==> src/rtl/cdma_adder_tree_pkg.sv <==
// Shared CDMA aggregation sizing and width helpers for the adder tree.
// Pure constants and functions; no timing or flow-control behaviour.
package AggrCDMAPkg;

  localparam int LOG_CODE_WIDTH  = 3;
  localparam int CDMA_CODE_WIDTH = 1 << LOG_CODE_WIDTH;
  localparam int NUM_PORTS       = CDMA_CODE_WIDTH;
  localparam int DATA_WIDTH      = 8;

  // Room for NUM_PORTS full-scale words plus the +1 chip completion.
  function automatic int sum_width(input int num_ports, input int data_width);
    return data_width + $clog2(num_ports) + 1;
  endfunction

  // Width of one pair sum after k levels; k=0 is the per-port term.
  function automatic int level_width(input int data_width, input int k);
    return data_width + 1 + k;
  endfunction

endpackage

==> src/rtl/cdma_adder_tree_if.sv <==
// Beat-in / sum-out handshake bundle for cdma_adder_tree.
// Valid/ready on both sides; master is the upstream producer and downstream sink.
interface cdma_adder_tree_if #(
  parameter int NUM_PORTS  = AggrCDMAPkg::NUM_PORTS,
  parameter int DATA_WIDTH = AggrCDMAPkg::DATA_WIDTH
) ();
  localparam int SUM_WIDTH = AggrCDMAPkg::sum_width(NUM_PORTS, DATA_WIDTH);

  logic                            in_valid;
  logic                            in_ready;
  logic [NUM_PORTS-1:0]            spreadingChips;
  logic [NUM_PORTS*DATA_WIDTH-1:0] encoded;
  logic [NUM_PORTS-1:0]            port_mask;
  logic [SUM_WIDTH-1:0]            sum;
  logic                            out_valid;
  logic                            out_ready;

  modport master (
    output in_valid, spreadingChips, encoded, port_mask, out_ready,
    input  in_ready, sum, out_valid
  );

  modport slave (
    input  in_valid, spreadingChips, encoded, port_mask, out_ready,
    output in_ready, sum, out_valid
  );
endinterface

==> src/rtl/cdma_adder_tree_level.sv <==
// One registered elastic level: N_IN signed operands -> N_IN/2 pair sums, 1 cycle.
// Loads when empty or when downstream loads, so bubbles collapse under stall.
module adder_tree_level #(
  parameter int N_IN = 2,
  parameter int IN_W = 9
) (
  input  logic                           clk,
  input  logic                           rst,
  input  logic                           in_vld,
  output logic                           load,
  input  logic [N_IN*IN_W-1:0]           in_dat,
  output logic                           out_vld,
  input  logic                           down_load,
  output logic [(N_IN/2)*(IN_W+1)-1:0]   out_dat
);
  localparam int N_OUT = N_IN / 2;
  localparam int OUT_W = IN_W + 1;

  logic [N_OUT*OUT_W-1:0] sum_nx;

  always_comb begin
    sum_nx = '0;
    for (int j = 0; j < N_OUT; j++) begin
      sum_nx[j*OUT_W +: OUT_W] = OUT_W'($signed(in_dat[(2*j)*IN_W +: IN_W]))
                               + OUT_W'($signed(in_dat[(2*j+1)*IN_W +: IN_W]));
    end
  end

  assign load = !out_vld || down_load;

  always_ff @(posedge clk) begin
    if (rst) begin
      out_vld <= 1'b0;
    end else if (load) begin
      out_vld <= in_vld;
    end
  end

  // Data has no reset; only the valid bit qualifies it.
  always_ff @(posedge clk) begin
    if (load && in_vld) begin
      out_dat <= sum_nx;
    end
  end
endmodule

==> src/rtl/cdma_adder_tree.sv <==
// Masked signed sum of NUM_PORTS CDMA words; LEVELS-cycle latency, 1 beat/cycle.
// Elastic per-level valids: in_ready depends only on out_ready and valid bits.
module cdma_adder_tree #(
  parameter int NUM_PORTS  = AggrCDMAPkg::NUM_PORTS,
  parameter int DATA_WIDTH = AggrCDMAPkg::DATA_WIDTH
) (
  input logic              clk,
  input logic              rst,
  cdma_adder_tree_if.slave bus
);
  localparam int LEVELS    = $clog2(NUM_PORTS);
  localparam int SUM_WIDTH = AggrCDMAPkg::sum_width(NUM_PORTS, DATA_WIDTH);
  localparam int NPAD      = 1 << LEVELS;
  localparam int TW        = AggrCDMAPkg::level_width(DATA_WIDTH, 0);

  logic [NPAD*TW-1:0] terms;
  logic [LEVELS:0]    vld;
  logic [LEVELS+1:1]  rdy;

  // Masked ports and the zero padding up to NPAD both contribute 0.
  always_comb begin
    terms = '0;
    for (int i = 0; i < NUM_PORTS; i++) begin
      if (bus.port_mask[i]) begin
        terms[i*TW +: TW] = TW'($signed(bus.encoded[i*DATA_WIDTH +: DATA_WIDTH]))
                          + TW'(bus.spreadingChips[i]);
      end
    end
  end

  assign vld[0]          = bus.in_valid;
  assign rdy[LEVELS+1]   = bus.out_ready;
  assign bus.in_ready    = rdy[1];
  assign bus.out_valid   = vld[LEVELS];

  for (genvar k = 1; k <= LEVELS; k++) begin : g_lvl
    localparam int N_IN = NPAD >> (k - 1);
    localparam int IN_W = AggrCDMAPkg::level_width(DATA_WIDTH, k - 1);

    logic [N_IN*IN_W-1:0]         src;
    logic [(N_IN/2)*(IN_W+1)-1:0] dat;

    if (k == 1) begin : g_first
      assign src = terms;
    end else begin : g_next
      assign src = g_lvl[k-1].dat;
    end

    adder_tree_level #(
      .N_IN (N_IN),
      .IN_W (IN_W)
    ) u_lvl (
      .clk       (clk),
      .rst       (rst),
      .in_vld    (vld[k-1]),
      .load      (rdy[k]),
      .in_dat    (src),
      .out_vld   (vld[k]),
      .down_load (rdy[k+1]),
      .out_dat   (dat)
    );
  end

  assign bus.sum = SUM_WIDTH'(g_lvl[LEVELS].dat);
endmodule

==> src/flat_wrapper.sv <==
// flat-port wrapper written by rule: the top's interface ports become plain ports
module cdma_adder_tree_flat 
#(
  parameter int NUM_PORTS  = AggrCDMAPkg::NUM_PORTS,
  parameter int DATA_WIDTH = AggrCDMAPkg::DATA_WIDTH
)
  (clk, rst, bus_in_valid, bus_spreadingChips, bus_encoded, bus_port_mask, bus_out_ready, bus_in_ready, bus_sum, bus_out_valid);
  cdma_adder_tree_if #(.NUM_PORTS(NUM_PORTS), .DATA_WIDTH(DATA_WIDTH)) bus_i ();
  input logic clk;
  input logic rst;
  input wire logic [$bits(bus_i.in_valid)-1:0] bus_in_valid;
  input wire logic [$bits(bus_i.spreadingChips)-1:0] bus_spreadingChips;
  input wire logic [$bits(bus_i.encoded)-1:0] bus_encoded;
  input wire logic [$bits(bus_i.port_mask)-1:0] bus_port_mask;
  input wire logic [$bits(bus_i.out_ready)-1:0] bus_out_ready;
  output wire logic [$bits(bus_i.in_ready)-1:0] bus_in_ready;
  output wire logic [$bits(bus_i.sum)-1:0] bus_sum;
  output wire logic [$bits(bus_i.out_valid)-1:0] bus_out_valid;
  assign bus_i.in_valid = bus_in_valid;
  assign bus_i.spreadingChips = bus_spreadingChips;
  assign bus_i.encoded = bus_encoded;
  assign bus_i.port_mask = bus_port_mask;
  assign bus_i.out_ready = bus_out_ready;
  assign bus_in_ready = bus_i.in_ready;
  assign bus_sum = bus_i.sum;
  assign bus_out_valid = bus_i.out_valid;
  cdma_adder_tree #(.NUM_PORTS(NUM_PORTS), .DATA_WIDTH(DATA_WIDTH)) u_core (.clk(clk), .rst(rst), .bus(bus_i));
endmodule
==> config.mk <==
export PLATFORM = ihp-sg13g2
export DESIGN_NAME = cdma_adder_tree_flat
export DESIGN_NICKNAME = d
export VERILOG_FILES = /design/src/rtl/cdma_adder_tree_pkg.sv /design/src/rtl/cdma_adder_tree_if.sv /design/src/rtl/cdma_adder_tree_level.sv /design/src/rtl/cdma_adder_tree.sv /design/src/flat_wrapper.sv
export SDC_FILE = /design/constraint.sdc
export NUM_CORES = 1
export LEC_CHECK = 0
export BUFFER_PORTS_ARGS = -buffer_cell sg13g2_buf_2
export CORE_MARGIN = 18
export CORE_UTILIZATION = 60
export CTS_BUF_LIST = sg13g2_buf_2 sg13g2_buf_4 sg13g2_buf_8
export CTS_CLUSTER_SIZE = 8
export DETAILED_ROUTE_END_ITERATION = 16
export GPL_ROUTABILITY_DRIVEN = 1
export PLACE_DENSITY = 0.78
export SKIP_CTS_REPAIR_TIMING = 1
export SLEW_MARGIN = 15
export SYNTH_ARGS = -nofsm -noshare
export SYNTH_HDL_FRONTEND = slang
export SYNTH_HIERARCHICAL = 1
export SYNTH_SLANG_ARGS = --single-unit
==> constraint.sdc <==
create_clock -name clk -period 2.59 [get_ports clk]
set_input_delay 0 -clock clk [delete_from_list [all_inputs] [get_ports clk]]
set_output_delay 0 -clock clk [all_outputs]
set_load 0.01 [all_outputs]
After elaboration in Yosys (flattened, before gate mapping):

Index checks and enable logic that the tools add are counted.
W data, S select, Z words.

* reduce and logical (&&, ||, !) cells: 9
* $add $sub $neg: 15
* muxes and demuxes: 8

Operator list (number)
* $add A8 B2 Y9: 8
* $mux W9: 8
* $add A9 B9 Y10: 4
* $add A10 B10 Y11: 2
* $add A11 B11 Y12: 1
* $logic_and A1 B1 Y1: 3
* $logic_not A1 Y1: 3
* $logic_or A1 B1 Y1: 3

* output and inout port bits: 14
* input bits: 84
* word-level logic and storage cells: 38
* register bits: 77

Longest topological paths before layout:

Gate-level depths: netlist of run 1.

* depth in word-level cells: 5
* mapped depth: 12
* gate-level depth less buffers: 10

Modules after synthesis:

The synthesis of run 1 kept the hierarchy.

By module, submodules not included
* adder_tree_level (u_core.g_lvl[1].u_lvl): times used 1, seq. area each 2008.5 um2, cells each 424, area each 5785.9 um2
* adder_tree_level (u_core.g_lvl[2].u_lvl): times used 1, seq. area each 1126.7 um2, cells each 229, area each 3147.8 um2
* cdma_adder_tree: times used 1, seq. area each 0.0 um2, cells each 261, area each 2538.3 um2
* adder_tree_level (u_core.g_lvl[3].u_lvl): times used 1, seq. area each 636.9 um2, cells each 124, area each 1747.1 um2

Worst setup path after synthesis of run 1:

Ideal clock, no wire load.

* path type: input -> register
* from: in bus_encoded[2]
* to: reg u_core.g_lvl[1].u_lvl.out_dat[7]
* setup time: 0.138 ns
* slack: 1.121 ns
* arrival time: 1.331 ns
* buffers on the path: 0
* data required time: 2.452 ns
* stages: 10
* path through: nand4_1 -> o21ai_1 -> a21oi_1 -> a22oi_1 -> nand2b_1 -> a221oi_1 -> o21ai_1 -> a21oi_1 -> a21oi_1 -> a221oi_1

* word-level cells in the longest chain between the ends: 3

RTL lines
* from (decl): RTL line flat_wrapper.sv:13 `input wire logic [$bits(bus_i.encoded)-1:0] bus_encoded;`
* $add A8 B2 Y9: RTL line cdma_adder_tree.sv:26 `+ TW'(bus.spreadingChips[i]);`
* $mux W9: RTL line cdma_adder_tree.sv:24 `if (bus.port_mask[i]) begin`
* named net u_core.g_lvl[1].src[4]: RTL line cdma_adder_tree.sv:40 `logic [N_IN*IN_W-1:0] src;`
* $add A9 B9 Y10: RTL line cdma_adder_tree_level.sv:25 `+ OUT_W'($signed(in_dat[(2*j+1)*IN_W +: IN_W]));`
* to (signal assigned): RTL line cdma_adder_tree_level.sv:42 `out_dat <= sum_nx;`
* to (decl): RTL line cdma_adder_tree_level.sv:14 `output logic [(N_IN/2)*(IN_W+1)-1:0] out_dat`

The timed path passes the listed nets, and every way through them passes these cells.
A chain may end at the register's enable or synchronous reset.

Final worst setup path of run 1:

* from: in bus_encoded[9]
* to: reg u_core.g_lvl[1].u_lvl.out_dat[7]

The elaborated chain is that of the path after synthesis.

==> impl_metrics.tcl, run 1 <==
set metrics [dict create \
    holdWs_ns 0.0221 \
    row_count 39 \
    area_growth_pct 13.4 \
    syn_avg_cell_area_um2 12.7 \
    fin_crit_sh 0.654 \
    n_antenna_cell 0 \
    setup_ws_ns 0.896 \
    max_freq_mhz 590 \
    ys_seq_area_frac 0.285 \
    cts.path.max_buffers 2 \
    crit_path_end_kind "flop" \
    drv_slew 0 \
    hold_viol_final 0 \
    dr.pass1.iters 4 \
    cts_num_sinks 77 \
    synth-seq-cells 77 \
    crit_path_max_fanout 7 \
    hold_class "in2reg" \
    powerDensity_nw_per_um2 287 \
    syn_area_um2 13200 \
    wl_per_cell_um 18.6 \
    clk_latency_ns 0.23 \
    synth_warnings 7 \
    grt_max_degree 17 \
    drv_fanout 1 \
    relSlewSlack 0.835 \
    final_cell_area_um2 15000 \
    tritoncts "done" \
    critPathLaunchType "input pin" \
    grt_pass1_vias 6809 \
    port_buffers 97 \
    viasPerCell 5.74 \
    antenna_found_initial 0 \
    h-tree-depth 4 \
    synth_top_area_share 0.285 \
    cp.arrival_ns 1.78 \
    vias 7025 \
    taps 0 \
    netlist_instances 1038 \
    wl_mm 22.7 \
    io_pins 98 \
    ant_nets 0 \
    cts_root_buffer "buf_8" \
    final.min_clock_period_ns 1.69 \
    gr-usage-all-layers 0.0919 \
    ir_drop_mv 12.6 \
    drive_gt1_frac 0.0972 \
    worstSetupPathType "in2reg" \
    layout.nets 1307 \
    setup_tns_ns 0 \
    synth_area_leaders "dfrbpq_1, xnor2_1, nand2_1" \
    required_ns 2.68 \
    dieArea_um2 34000 \
    overflow 0 \
    drc 0 \
    numCtsBuffers 17 \
    grt_pass1_wl_mm 38.0 \
    pre_cts_slack_ns 0.724 \
    yosysTopAreaCell "dfrbpq_1" \
    status "complete, but fails checks" \
    initial_utilization 0.607 \
    drt_iter0_markers 383 \
    power_w 0.00430 \
    drv_cap 0 \
    cts.clk_slew.worst_paths_ns 0.03 \
    die_y_um 184 \
    rsz0062_at_grt "false" \
    power.leakage_nw 496 \
    place_congestion 0.536 \
    core_um2 21800 \
    hpwl_mm 18.7 \
    violations "max-fanout violations" \
    dpl_cell_area_um2 14500 \
    setup_violations 0 \
    tightestPinTransition_ns 0.414 \
    synth_cell_types 32 \
    die_w_um 184 \
    skew_ns 0.00956 \
]
## registers in the layout, summed over array words and instances (netlist names)
name                        cells
u_core/g_lvl.u_lvl/out_vld      3
u_core/g_lvl.u_lvl/out_dat     74
## per-stage QoR
stage,cells,utilization
CTS,1222,0.686
floorplan,1112,-
finish,1224,0.688
global route,1224,0.688
detailed placement,1202,0.667
global placement,1202,0.667
## cells in the final DEF, fill, tap and decap left out, types with 4 or more instances in the layout
cell        n
or3_1      16
buf_1      26
buf_2      97
nor2_1    110
nand4_1    28
tiehi      77
nor2b_1    10
a21oi_1    47
a221oi_1   28
nand3b_1    8
and4_1      4
buf_8      17
or4_1      10
xor2_1     45
xnor2_1   103
nand2_1   156
a21o_1     17
a22oi_1    15
or2_1      15
dfrbpq_1   77
o21ai_1   120
nand3_1    29
mux2_1     14
and2_1     34
nand2b_1   17
nor3_1     31
inv_1      60
## critical path, stage by stage
cell and delay [ns]:
buf_2 0.07, nand4_1 0.34, nor2_1 0.14, mux2_1 0.23, a22oi_1 0.13, nand2b_1 0.08
a221oi_1 0.23, o21ai_1 0.15, a21oi_1 0.17, a21oi_1 0.11, a221oi_1 0.15
## final timing paths
path | from | to | slack [ns] | depth (start not counted)
setup reg to reg | u_core/g_lvl[3].u_lvl/out_vld | u_core/g_lvl[1].u_lvl/out_dat[20] | 0.91 | 10
hold reg to reg | u_core/g_lvl[3].u_lvl/out_dat[5] | u_core/g_lvl[3].u_lvl/out_dat[5] | 0.28 | 2
setup / recovery | bus_encoded[9] | u_core/g_lvl[1].u_lvl/out_dat[7] | 0.90 | 11
hold / removal | bus_out_ready | u_core/g_lvl[3].u_lvl/out_vld | 0.02 | 3
## area by class of cell
cell class                      instances  area [µm²]
Multi-Input combinational cell        868        8830
Fill cell                            1117        6810
Sequential cell                        77        3770
Timing Repair Buffer                  125        1100
Tie cell                               77         559
Clock buffer                           17         401
Inverter                               57         310
Clock inverter                          3        16.3
## per-layer routing
metal,vias to the layer above,track usage,wire [µm]
Metal1,3914,-,-
Metal2,3021,0.233,12500
Metal3,90,0.144,9830
Metal4,0,0,360
Metal5,-,0,0
## synthesized netlist by cell type (all sizes together)
cell,number
nand2,156
o21ai,120
nor2,110
xnor2,103
dfrbpq,77
inv,57
a21oi,49
xor2,45
and2,34
buf,33
nor3,33
nand3,29
a221oi,28
nand4,28
a21o,17
nand2b,17
or3,16
a22oi,15
or2,15
mux2,14
or4,11
nor2b,10
nand3b,8
and4,4
and3,3
nor4,3
tiehi,3
## logic make-up after synthesis
kind of cell / Yosys count / synth area share
DFF: 77 / 0.285
xor gates and xnor gates: 148 / 0.163
AOI/OAI and AO/OA: 229 / 0.176
and+or+nand+nor: 477 / 0.310
other: 3 / 0.00165
muxes: 14 / 0.0192
buffers and inverters: 90 / 0.0452
## power breakdown
| part | switching (W) | internal (W) |
|---|---|---|
| sequential | 0.000229 | 0.00203 |
| combinational | 0.000664 | 0.000594 |
| clock | 0.000301 | 0.000480 |
(Power assumes the default switching activity.)
==> run 2, diff against run 1 <==
--- a/config.mk
+++ b/config.mk
@@ -5,14 +5,15 @@
 export SDC_FILE = /design/constraint.sdc
 export NUM_CORES = 1
 export LEC_CHECK = 0
+export ABC_AREA = 1
 export BUFFER_PORTS_ARGS = -buffer_cell sg13g2_buf_2
 export CORE_MARGIN = 18
-export CORE_UTILIZATION = 60
+export CORE_UTILIZATION = 54
 export CTS_BUF_LIST = sg13g2_buf_2 sg13g2_buf_4 sg13g2_buf_8
 export CTS_CLUSTER_SIZE = 8
 export DETAILED_ROUTE_END_ITERATION = 16
 export GPL_ROUTABILITY_DRIVEN = 1
-export PLACE_DENSITY = 0.78
+export PLACE_DENSITY = 0.75
 export SKIP_CTS_REPAIR_TIMING = 1
 export SLEW_MARGIN = 15
 export SYNTH_ARGS = -nofsm -noshare
==> constraint.sdc (replaced) <==
create_clock -name clk -period 1.45 [get_ports clk]
set_input_delay 0 -clock clk [delete_from_list [all_inputs] [get_ports clk]]
set_output_delay 0 -clock clk [all_outputs]
set_load 0.01 [all_outputs]
==> run 2 against run 1 <==
Compared with the run above:
- the flow still finishes with violations (max-fanout violations)
- total power grew 72%
- utilization up 0.20 points
- combinational power increased by 72%
- critical path type is now reg2reg
- count of clock-buffer cells in the layout unchanged
- register-to-register slack worse by 0.86 ns
==> impl_metrics.tcl, run 2 <==
set metrics [dict create \
    status "complete, but fails checks" \
    violations "max-fanout violations" \
    h-tree-depth 4 \
    rsz0062_at_grt "true" \
    clk_latency_ns 0.22 \
    io_pins 98 \
    worstSetupPathType "reg2reg" \
    tritoncts "done" \
    skew_ns 0.00312 \
    antenna_found_initial 0 \
    cts_root_buffer "buf_8" \
    cts_num_sinks 77 \
    drv_fanout 1 \
    synth.most_common_cell "nor2_1" \
    synth_area_leaders "dfrbpq_1, nor2_1, nand2_1" \
    numCtsBuffers 17 \
    powerDensity_nw_per_um2 533 \
    vias 5931 \
    syn_avg_cell_area_um2 12.8 \
    drt_iter0_markers 239 \
    top_register "u_core/g_lvl.u_lvl/out_dat" \
    die_w_um 180 \
    yosys-top-cells-count "nor2_1, nand2_1, inv_1, dfrbpq_1, nand2_2" \
    grt_pass1_vias 5996 \
    hold_class "in2reg" \
    path_cells "nand2_2 -> o21ai_1 -> nand2_1 -> nand2_2 -> nand2_2 -> nand2_2 -> nand2_2 -> nand3_1 -> nand3_1 -> buf_1 -> nand2_2 -> nand2_2 -> nand2_2 -> nand2_2 -> nand2_2 -> nand2_2 -> nand2_1 -> nand2_1" \
    layout.nets 1255 \
    overflow 0 \
    wl_mm 19.8 \
    multiInputGateArea_um2 6850 \
    initial_utilization 0.558 \
    crit_path_top_delay_cell "dfrbpq_2" \
    setup_tns_ns 0 \
    max_freq_mhz 716 \
    taps 0 \
    layout_common_cells "nor2_1, nand2_1, buf_1, buf_2, inv_1" \
    viasPerCell 5.06 \
    row_count 37 \
    syn_area_um2 11200 \
    synth-seq-cells 77 \
    ant_nets 0 \
    largest_register_ff_count 74 \
    synth_top_area_share 0.337 \
    drive_gt1_frac 0.218 \
    hold_viol_final 0 \
    drv_slew 0 \
    cts.path.max_buffers 2 \
    ir_drop_mv 16.2 \
    relSlewSlack 0.909 \
    grt_max_degree 17 \
    cts.clk_slew.worst_paths_ns 0.03 \
    die_y_um 180 \
    tightestPinTransition_ns 0.229 \
    critPathLaunchType "flop" \
    cp.arrival_ns 1.50 \
    ys_seq_area_frac 0.337 \
    fin_crit_sh 0.963 \
    final.min_clock_period_ns 1.40 \
    ys.flop_type "dfrbpq_1" \
    netlist_instances 876 \
    port_buffers 97 \
    wl_per_cell_um 16.9 \
    synth_cell_types 29 \
    power.leakage_nw 458 \
    place_congestion 0.538 \
    gr-usage-all-layers 0.0835 \
    wl_metal4_um 341 \
    core_um2 20100 \
    crit_path_frequent_cell "nand2_2" \
    crit_path_end_kind "flop" \
    yosysTopAreaCell "dfrbpq_1" \
    seqCellArea_um2 3800 \
    hpwl_mm 16.6 \
    grt_pass1_wl_mm 32.9 \
    fillerInstances 1057 \
    drc 0 \
    setup_violations 0 \
    dr.pass1.iters 5 \
    final_common_cell "nor2_1" \
    area_growth_pct 23.5 \
    power_w 0.00738 \
    required_ns 1.56 \
    synth_warnings 7 \
    slowest_delay_ns 0.19 \
    wl_metal2_mm 11.2 \
    drv_cap 0 \
    n_antenna_cell 0 \
    metal3_wirelength_mm 8.26 \
    reg.largest.list "u_core/g_lvl.u_lvl/out_dat (74), u_core/g_lvl.u_lvl/out_vld (3)" \
    crit_path_max_fanout 3 \
    dieArea_um2 32400 \
]
-- run 2: cell types whose count changed after synthesis, sizes merged, moves of 28 or more --
| cell | before | now |
|---|---|---|
| nor2 | 110 | 146 |
| nand2 | 156 | 196 |
| a221oi | 28 | 0 |
| o21ai | 120 | 26 |
| xnor2 | 103 | 44 |
| inv | 57 | 86 |
-- run 2: kinds of logic after synthesis --
| kind of cell | share of synthesized area |
|---|---|
| simple gates | 0.392 |
| buf+inv | 0.0520 |
| xor+xnor | 0.130 |
| compound gates | 0.0876 |
| flops | 0.337 |
| other cells | 0.00194 |
-- run 2: path summary, 6_finish.rpt --
| kind | startpoint | to | slack [ns] | cells after the start |
|---|---|---|---|---|
| max | u_core/g_lvl[2].u_lvl/out_dat[11] | u_core/g_lvl[3].u_lvl/out_dat[10] | 0.05 | 18 |
| min | bus_out_ready | u_core/g_lvl[3].u_lvl/out_vld | 0.005 | 3 |
| max reg2reg | u_core/g_lvl[2].u_lvl/out_dat[11] | u_core/g_lvl[3].u_lvl/out_dat[10] | 0.05 | 18 |
| min reg2reg | u_core/g_lvl[3].u_lvl/out_dat[0] | u_core/g_lvl[3].u_lvl/out_dat[0] | 0.29 | 2 |
-- run 2: worst max-delay path, delay by kind of cell (launching register included) --
family	cells	cell delay, ns
and+or+nand+nor	16	0.86
AOI/OAI and AO/OA	1	0.12
buffers and inverters	1	0.11
DFF	1	0.19
-- run 2: stage by stage --
| step | setup slack (ns) | utilization | hold slack [ns] | area, µm² | std cells |
|---|---|---|---|---|---|
| floorplan | 0.0689 | - | 0.0527 | 11700 | 950 |
| global placement | -0.0172 | 0.663 | 0.134 | 13300 | 1142 |
| detailed placement | -0.0610 | 0.663 | 0.136 | 13300 | 1142 |
| CTS | 0.0197 | 0.684 | -0.104 | 13700 | 1162 |
| global route | -0.0597 | 0.690 | 0.00226 | 13800 | 1172 |
| finish | 0.0540 | 0.690 | 0.00469 | 13800 | 1172 |
-- run 2: cell type report --
class,instances,area share
multi-input cells,698,0.494
flip-flops and latches,77,0.274
repair buffers,214,0.127
tie cells,77,0.0404
inverters,86,0.0341
clock buffers,17,0.0290
clock inverters,3,0.00118
-- run 2: per-layer routing --
metal	vias up	track usage	part of all wire
Metal3	70	0.129	0.42
Metal1	3378	-	-
Metal4	0	0	0.017
Metal5	-	0	0
Metal2	2483	0.215	0.57
-- run 2: report_power, final --
part,internal (W),switching [W],total [W]
registers,0.00355,0.000268,0.00382
clock network,0.000858,0.000544,0.00140
logic,0.00102,0.00115,0.00217
total,0.00543,0.00196,0.00738
==> run 3, diff against run 2 <==
--- a/config.mk
+++ b/config.mk
@@ -8,12 +8,12 @@
 export ABC_AREA = 1
 export BUFFER_PORTS_ARGS = -buffer_cell sg13g2_buf_2
 export CORE_MARGIN = 18
-export CORE_UTILIZATION = 54
+export CORE_UTILIZATION = 60
 export CTS_BUF_LIST = sg13g2_buf_2 sg13g2_buf_4 sg13g2_buf_8
 export CTS_CLUSTER_SIZE = 8
 export DETAILED_ROUTE_END_ITERATION = 16
 export GPL_ROUTABILITY_DRIVEN = 1
-export PLACE_DENSITY = 0.75
+export PLACE_DENSITY = 0.8
 export SKIP_CTS_REPAIR_TIMING = 1
 export SLEW_MARGIN = 15
 export SYNTH_ARGS = -nofsm -noshare
==> constraint.sdc (replaced) <==
create_clock -name clk -period 1.65 [get_ports clk]
set_input_delay 0 -clock clk [delete_from_list [all_inputs] [get_ports clk]]
set_output_delay 0 -clock clk [all_outputs]
set_load 0.01 [all_outputs]
==> run 3 against run 2 <==
Compared with the run above:
- the flow finishes with violations (negative hold slack, max-fanout violations)
- cell count is 7.0% lower
- clock skew hardly changed
- sequential share of layout area is 1.1 points higher
- sequential power is 13% lower
- register-to-register slack better by 0.16 ns
- highest routed layer is now Metal5
==> impl_metrics.tcl, run 3 (synthesis gave the netlist of run 2 again) <==
set metrics [dict create \
    status "complete, but fails checks" \
    violations "negative hold slack, max-fanout violations" \
    drive_gt1_frac 0.217 \
    drv_slew 0 \
    area_growth_pct 17.9 \
    hold_viol_final 1 \
    wl_per_cell_um 16.6 \
    setup_violations 0 \
    slowest_delay_ns 0.23 \
    taps 0 \
    numCtsBuffers 17 \
    port_buffers 97 \
    place_congestion 0.524 \
    vias 5633 \
    layout.nets 1173 \
    gr-usage-all-layers 0.0857 \
    utilization 0.732 \
    layout_common_cells "nor2_1, nand2_1, buf_2, inv_1" \
    wl_mm 18.1 \
    grt_max_degree 17 \
    worstSetupPathType "reg2reg" \
    skew_ns 0.00302 \
    hpwl_mm 15.3 \
    drt_iter0_markers 171 \
    grt_pass1_vias 5676 \
    fin_crit_sh 0.873 \
    final_cells 1090 \
    pre_cts_slack_ns 0.0896 \
    crit_path_frequent_cell "nand2_2" \
    cts_num_sinks 77 \
    tritoncts "done" \
    ant_nets 0 \
    die_y_um 173 \
    initial_utilization 0.621 \
    required_ns 1.87 \
    top_register "u_core/g_lvl.u_lvl/out_dat" \
    holdWs_ns -0.00308 \
    row_count 35 \
    viasPerCell 5.17 \
    cp.arrival_ns 1.66 \
    ir_drop_mv 15.7 \
    wl_metal4_um 297 \
    reg.largest.list "u_core/g_lvl.u_lvl/out_dat (74), u_core/g_lvl.u_lvl/out_vld (3)" \
    routed.top_layer "Metal5" \
    grt_pass1_wl_mm 30.2 \
    n_antenna_cell 0 \
    relSlewSlack 0.900 \
    fillerInstances 938 \
    drv_cap 0 \
    max_freq_mhz 694 \
    dr.pass1.iters 4 \
    core_um2 18000 \
    tightestPinTransition_ns 0.252 \
    placed_cells 1067 \
    setup_tns_ns 0 \
    cp.buffers_inverters 0 \
    metal3_wirelength_mm 7.66 \
    power.leakage_nw 361 \
    cts.path.max_buffers 2 \
    rsz0062_at_grt "false" \
    hold_depth 5 \
    wl_metal2_mm 10.1 \
    clk_latency_ns 0.34 \
    cp_num_cells 14 \
    io_pins 98 \
    cts.clk_slew.worst_paths_ns 0.03 \
    setup_ws_ns 0.210 \
    crit_path_top_delay_cell "dfrbpq_1" \
    critPathLaunchType "flop" \
    hold_class "in2reg" \
    powerDensity_nw_per_um2 478 \
    crit_path_max_fanout 4 \
    largest_register_ff_count 74 \
    dieArea_um2 29800 \
    crit_path_end_kind "flop" \
    antenna_found_initial 0 \
    final.min_clock_period_ns 1.44 \
    drv_fanout 1 \
    overflow 0 \
    multiInputGateArea_um2 6830 \
    critPathTopFamily "simple AND/OR/NAND/NOR gates" \
    seqCellArea_um2 3770 \
    r2r_cells 14 \
    die_w_um 173 \
    h-tree-depth 4 \
    power_w 0.00631 \
    cts_root_buffer "buf_4" \
    drc 0 \
    final_common_cell "nor2_1" \
    path_cells "nand2_2 -> o21ai_1 -> nand2_1 -> nand2_2 -> nand2_2 -> nand2_2 -> nand2_2 -> nand2_2 -> nand3_1 -> nand2_2 -> nand3_1 -> nand2_1 -> nand2_1 -> a21oi_1" \
]
[run 3: cell count changes in the layout (fill, tap and decap cells not counted), sizes merged]
cell / delta
dlygate4sd3: +2
buf: -84
[run 3: where the power goes]
part	switching (W)	total, W	internal (W)
Combinational	0.000938	0.00175	0.000813
Sequential	0.000245	0.00334	0.00310
Clock	0.000480	0.00122	0.000736
Total	0.00166	0.00631	0.00465
[run 3: tightest hold or removal path, delay by kind of cell]
kind	cells	cell delay [ns]
AO/OA/AOI/OAI	2	0.12
buffers and inverters	2	0.12
AND/OR/NAND/NOR	1	0.05
[run 3: stage by stage]
stage / area, µm² / hold WS (ns)
2_1_floorplan: 11700 / 0.0527
3_3_place_gp: 12800 / 0.132
3_5_place_dp: 12800 / 0.135
4_1_cts: 13200 / -0.220
5_1_grt: 13200 / 0.00213
6_report: 13200 / -0.00308
[run 3: final timing paths]
kind                                startpoint                                 to  slack [ns]
max          u_core/g_lvl[1].u_lvl/out_dat[20]  u_core/g_lvl[2].u_lvl/out_dat[20]        0.21
min                            bus_encoded[23]  u_core/g_lvl[1].u_lvl/out_dat[19]      -0.003
max reg2reg  u_core/g_lvl[1].u_lvl/out_dat[20]  u_core/g_lvl[2].u_lvl/out_dat[20]        0.21
min reg2reg  u_core/g_lvl[3].u_lvl/out_dat[10]  u_core/g_lvl[3].u_lvl/out_dat[10]        0.30
[run 3: area by class of cell]
type / instances / area share
tie cells: 77 / 0.0423
flip-flops and latches: 77 / 0.286
inverters: 86 / 0.0357
clock buffers: 17 / 0.0297
multi-input cells: 698 / 0.517
clock inverters: 3 / 0.00124
repair buffers: 132 / 0.0884
[run 3: metal layers]
metal   GRT usage  up-vias
Metal1          -     3210
Metal2      0.220     2356
Metal3      0.133       65
Metal4          0        2
Metal5          0        -
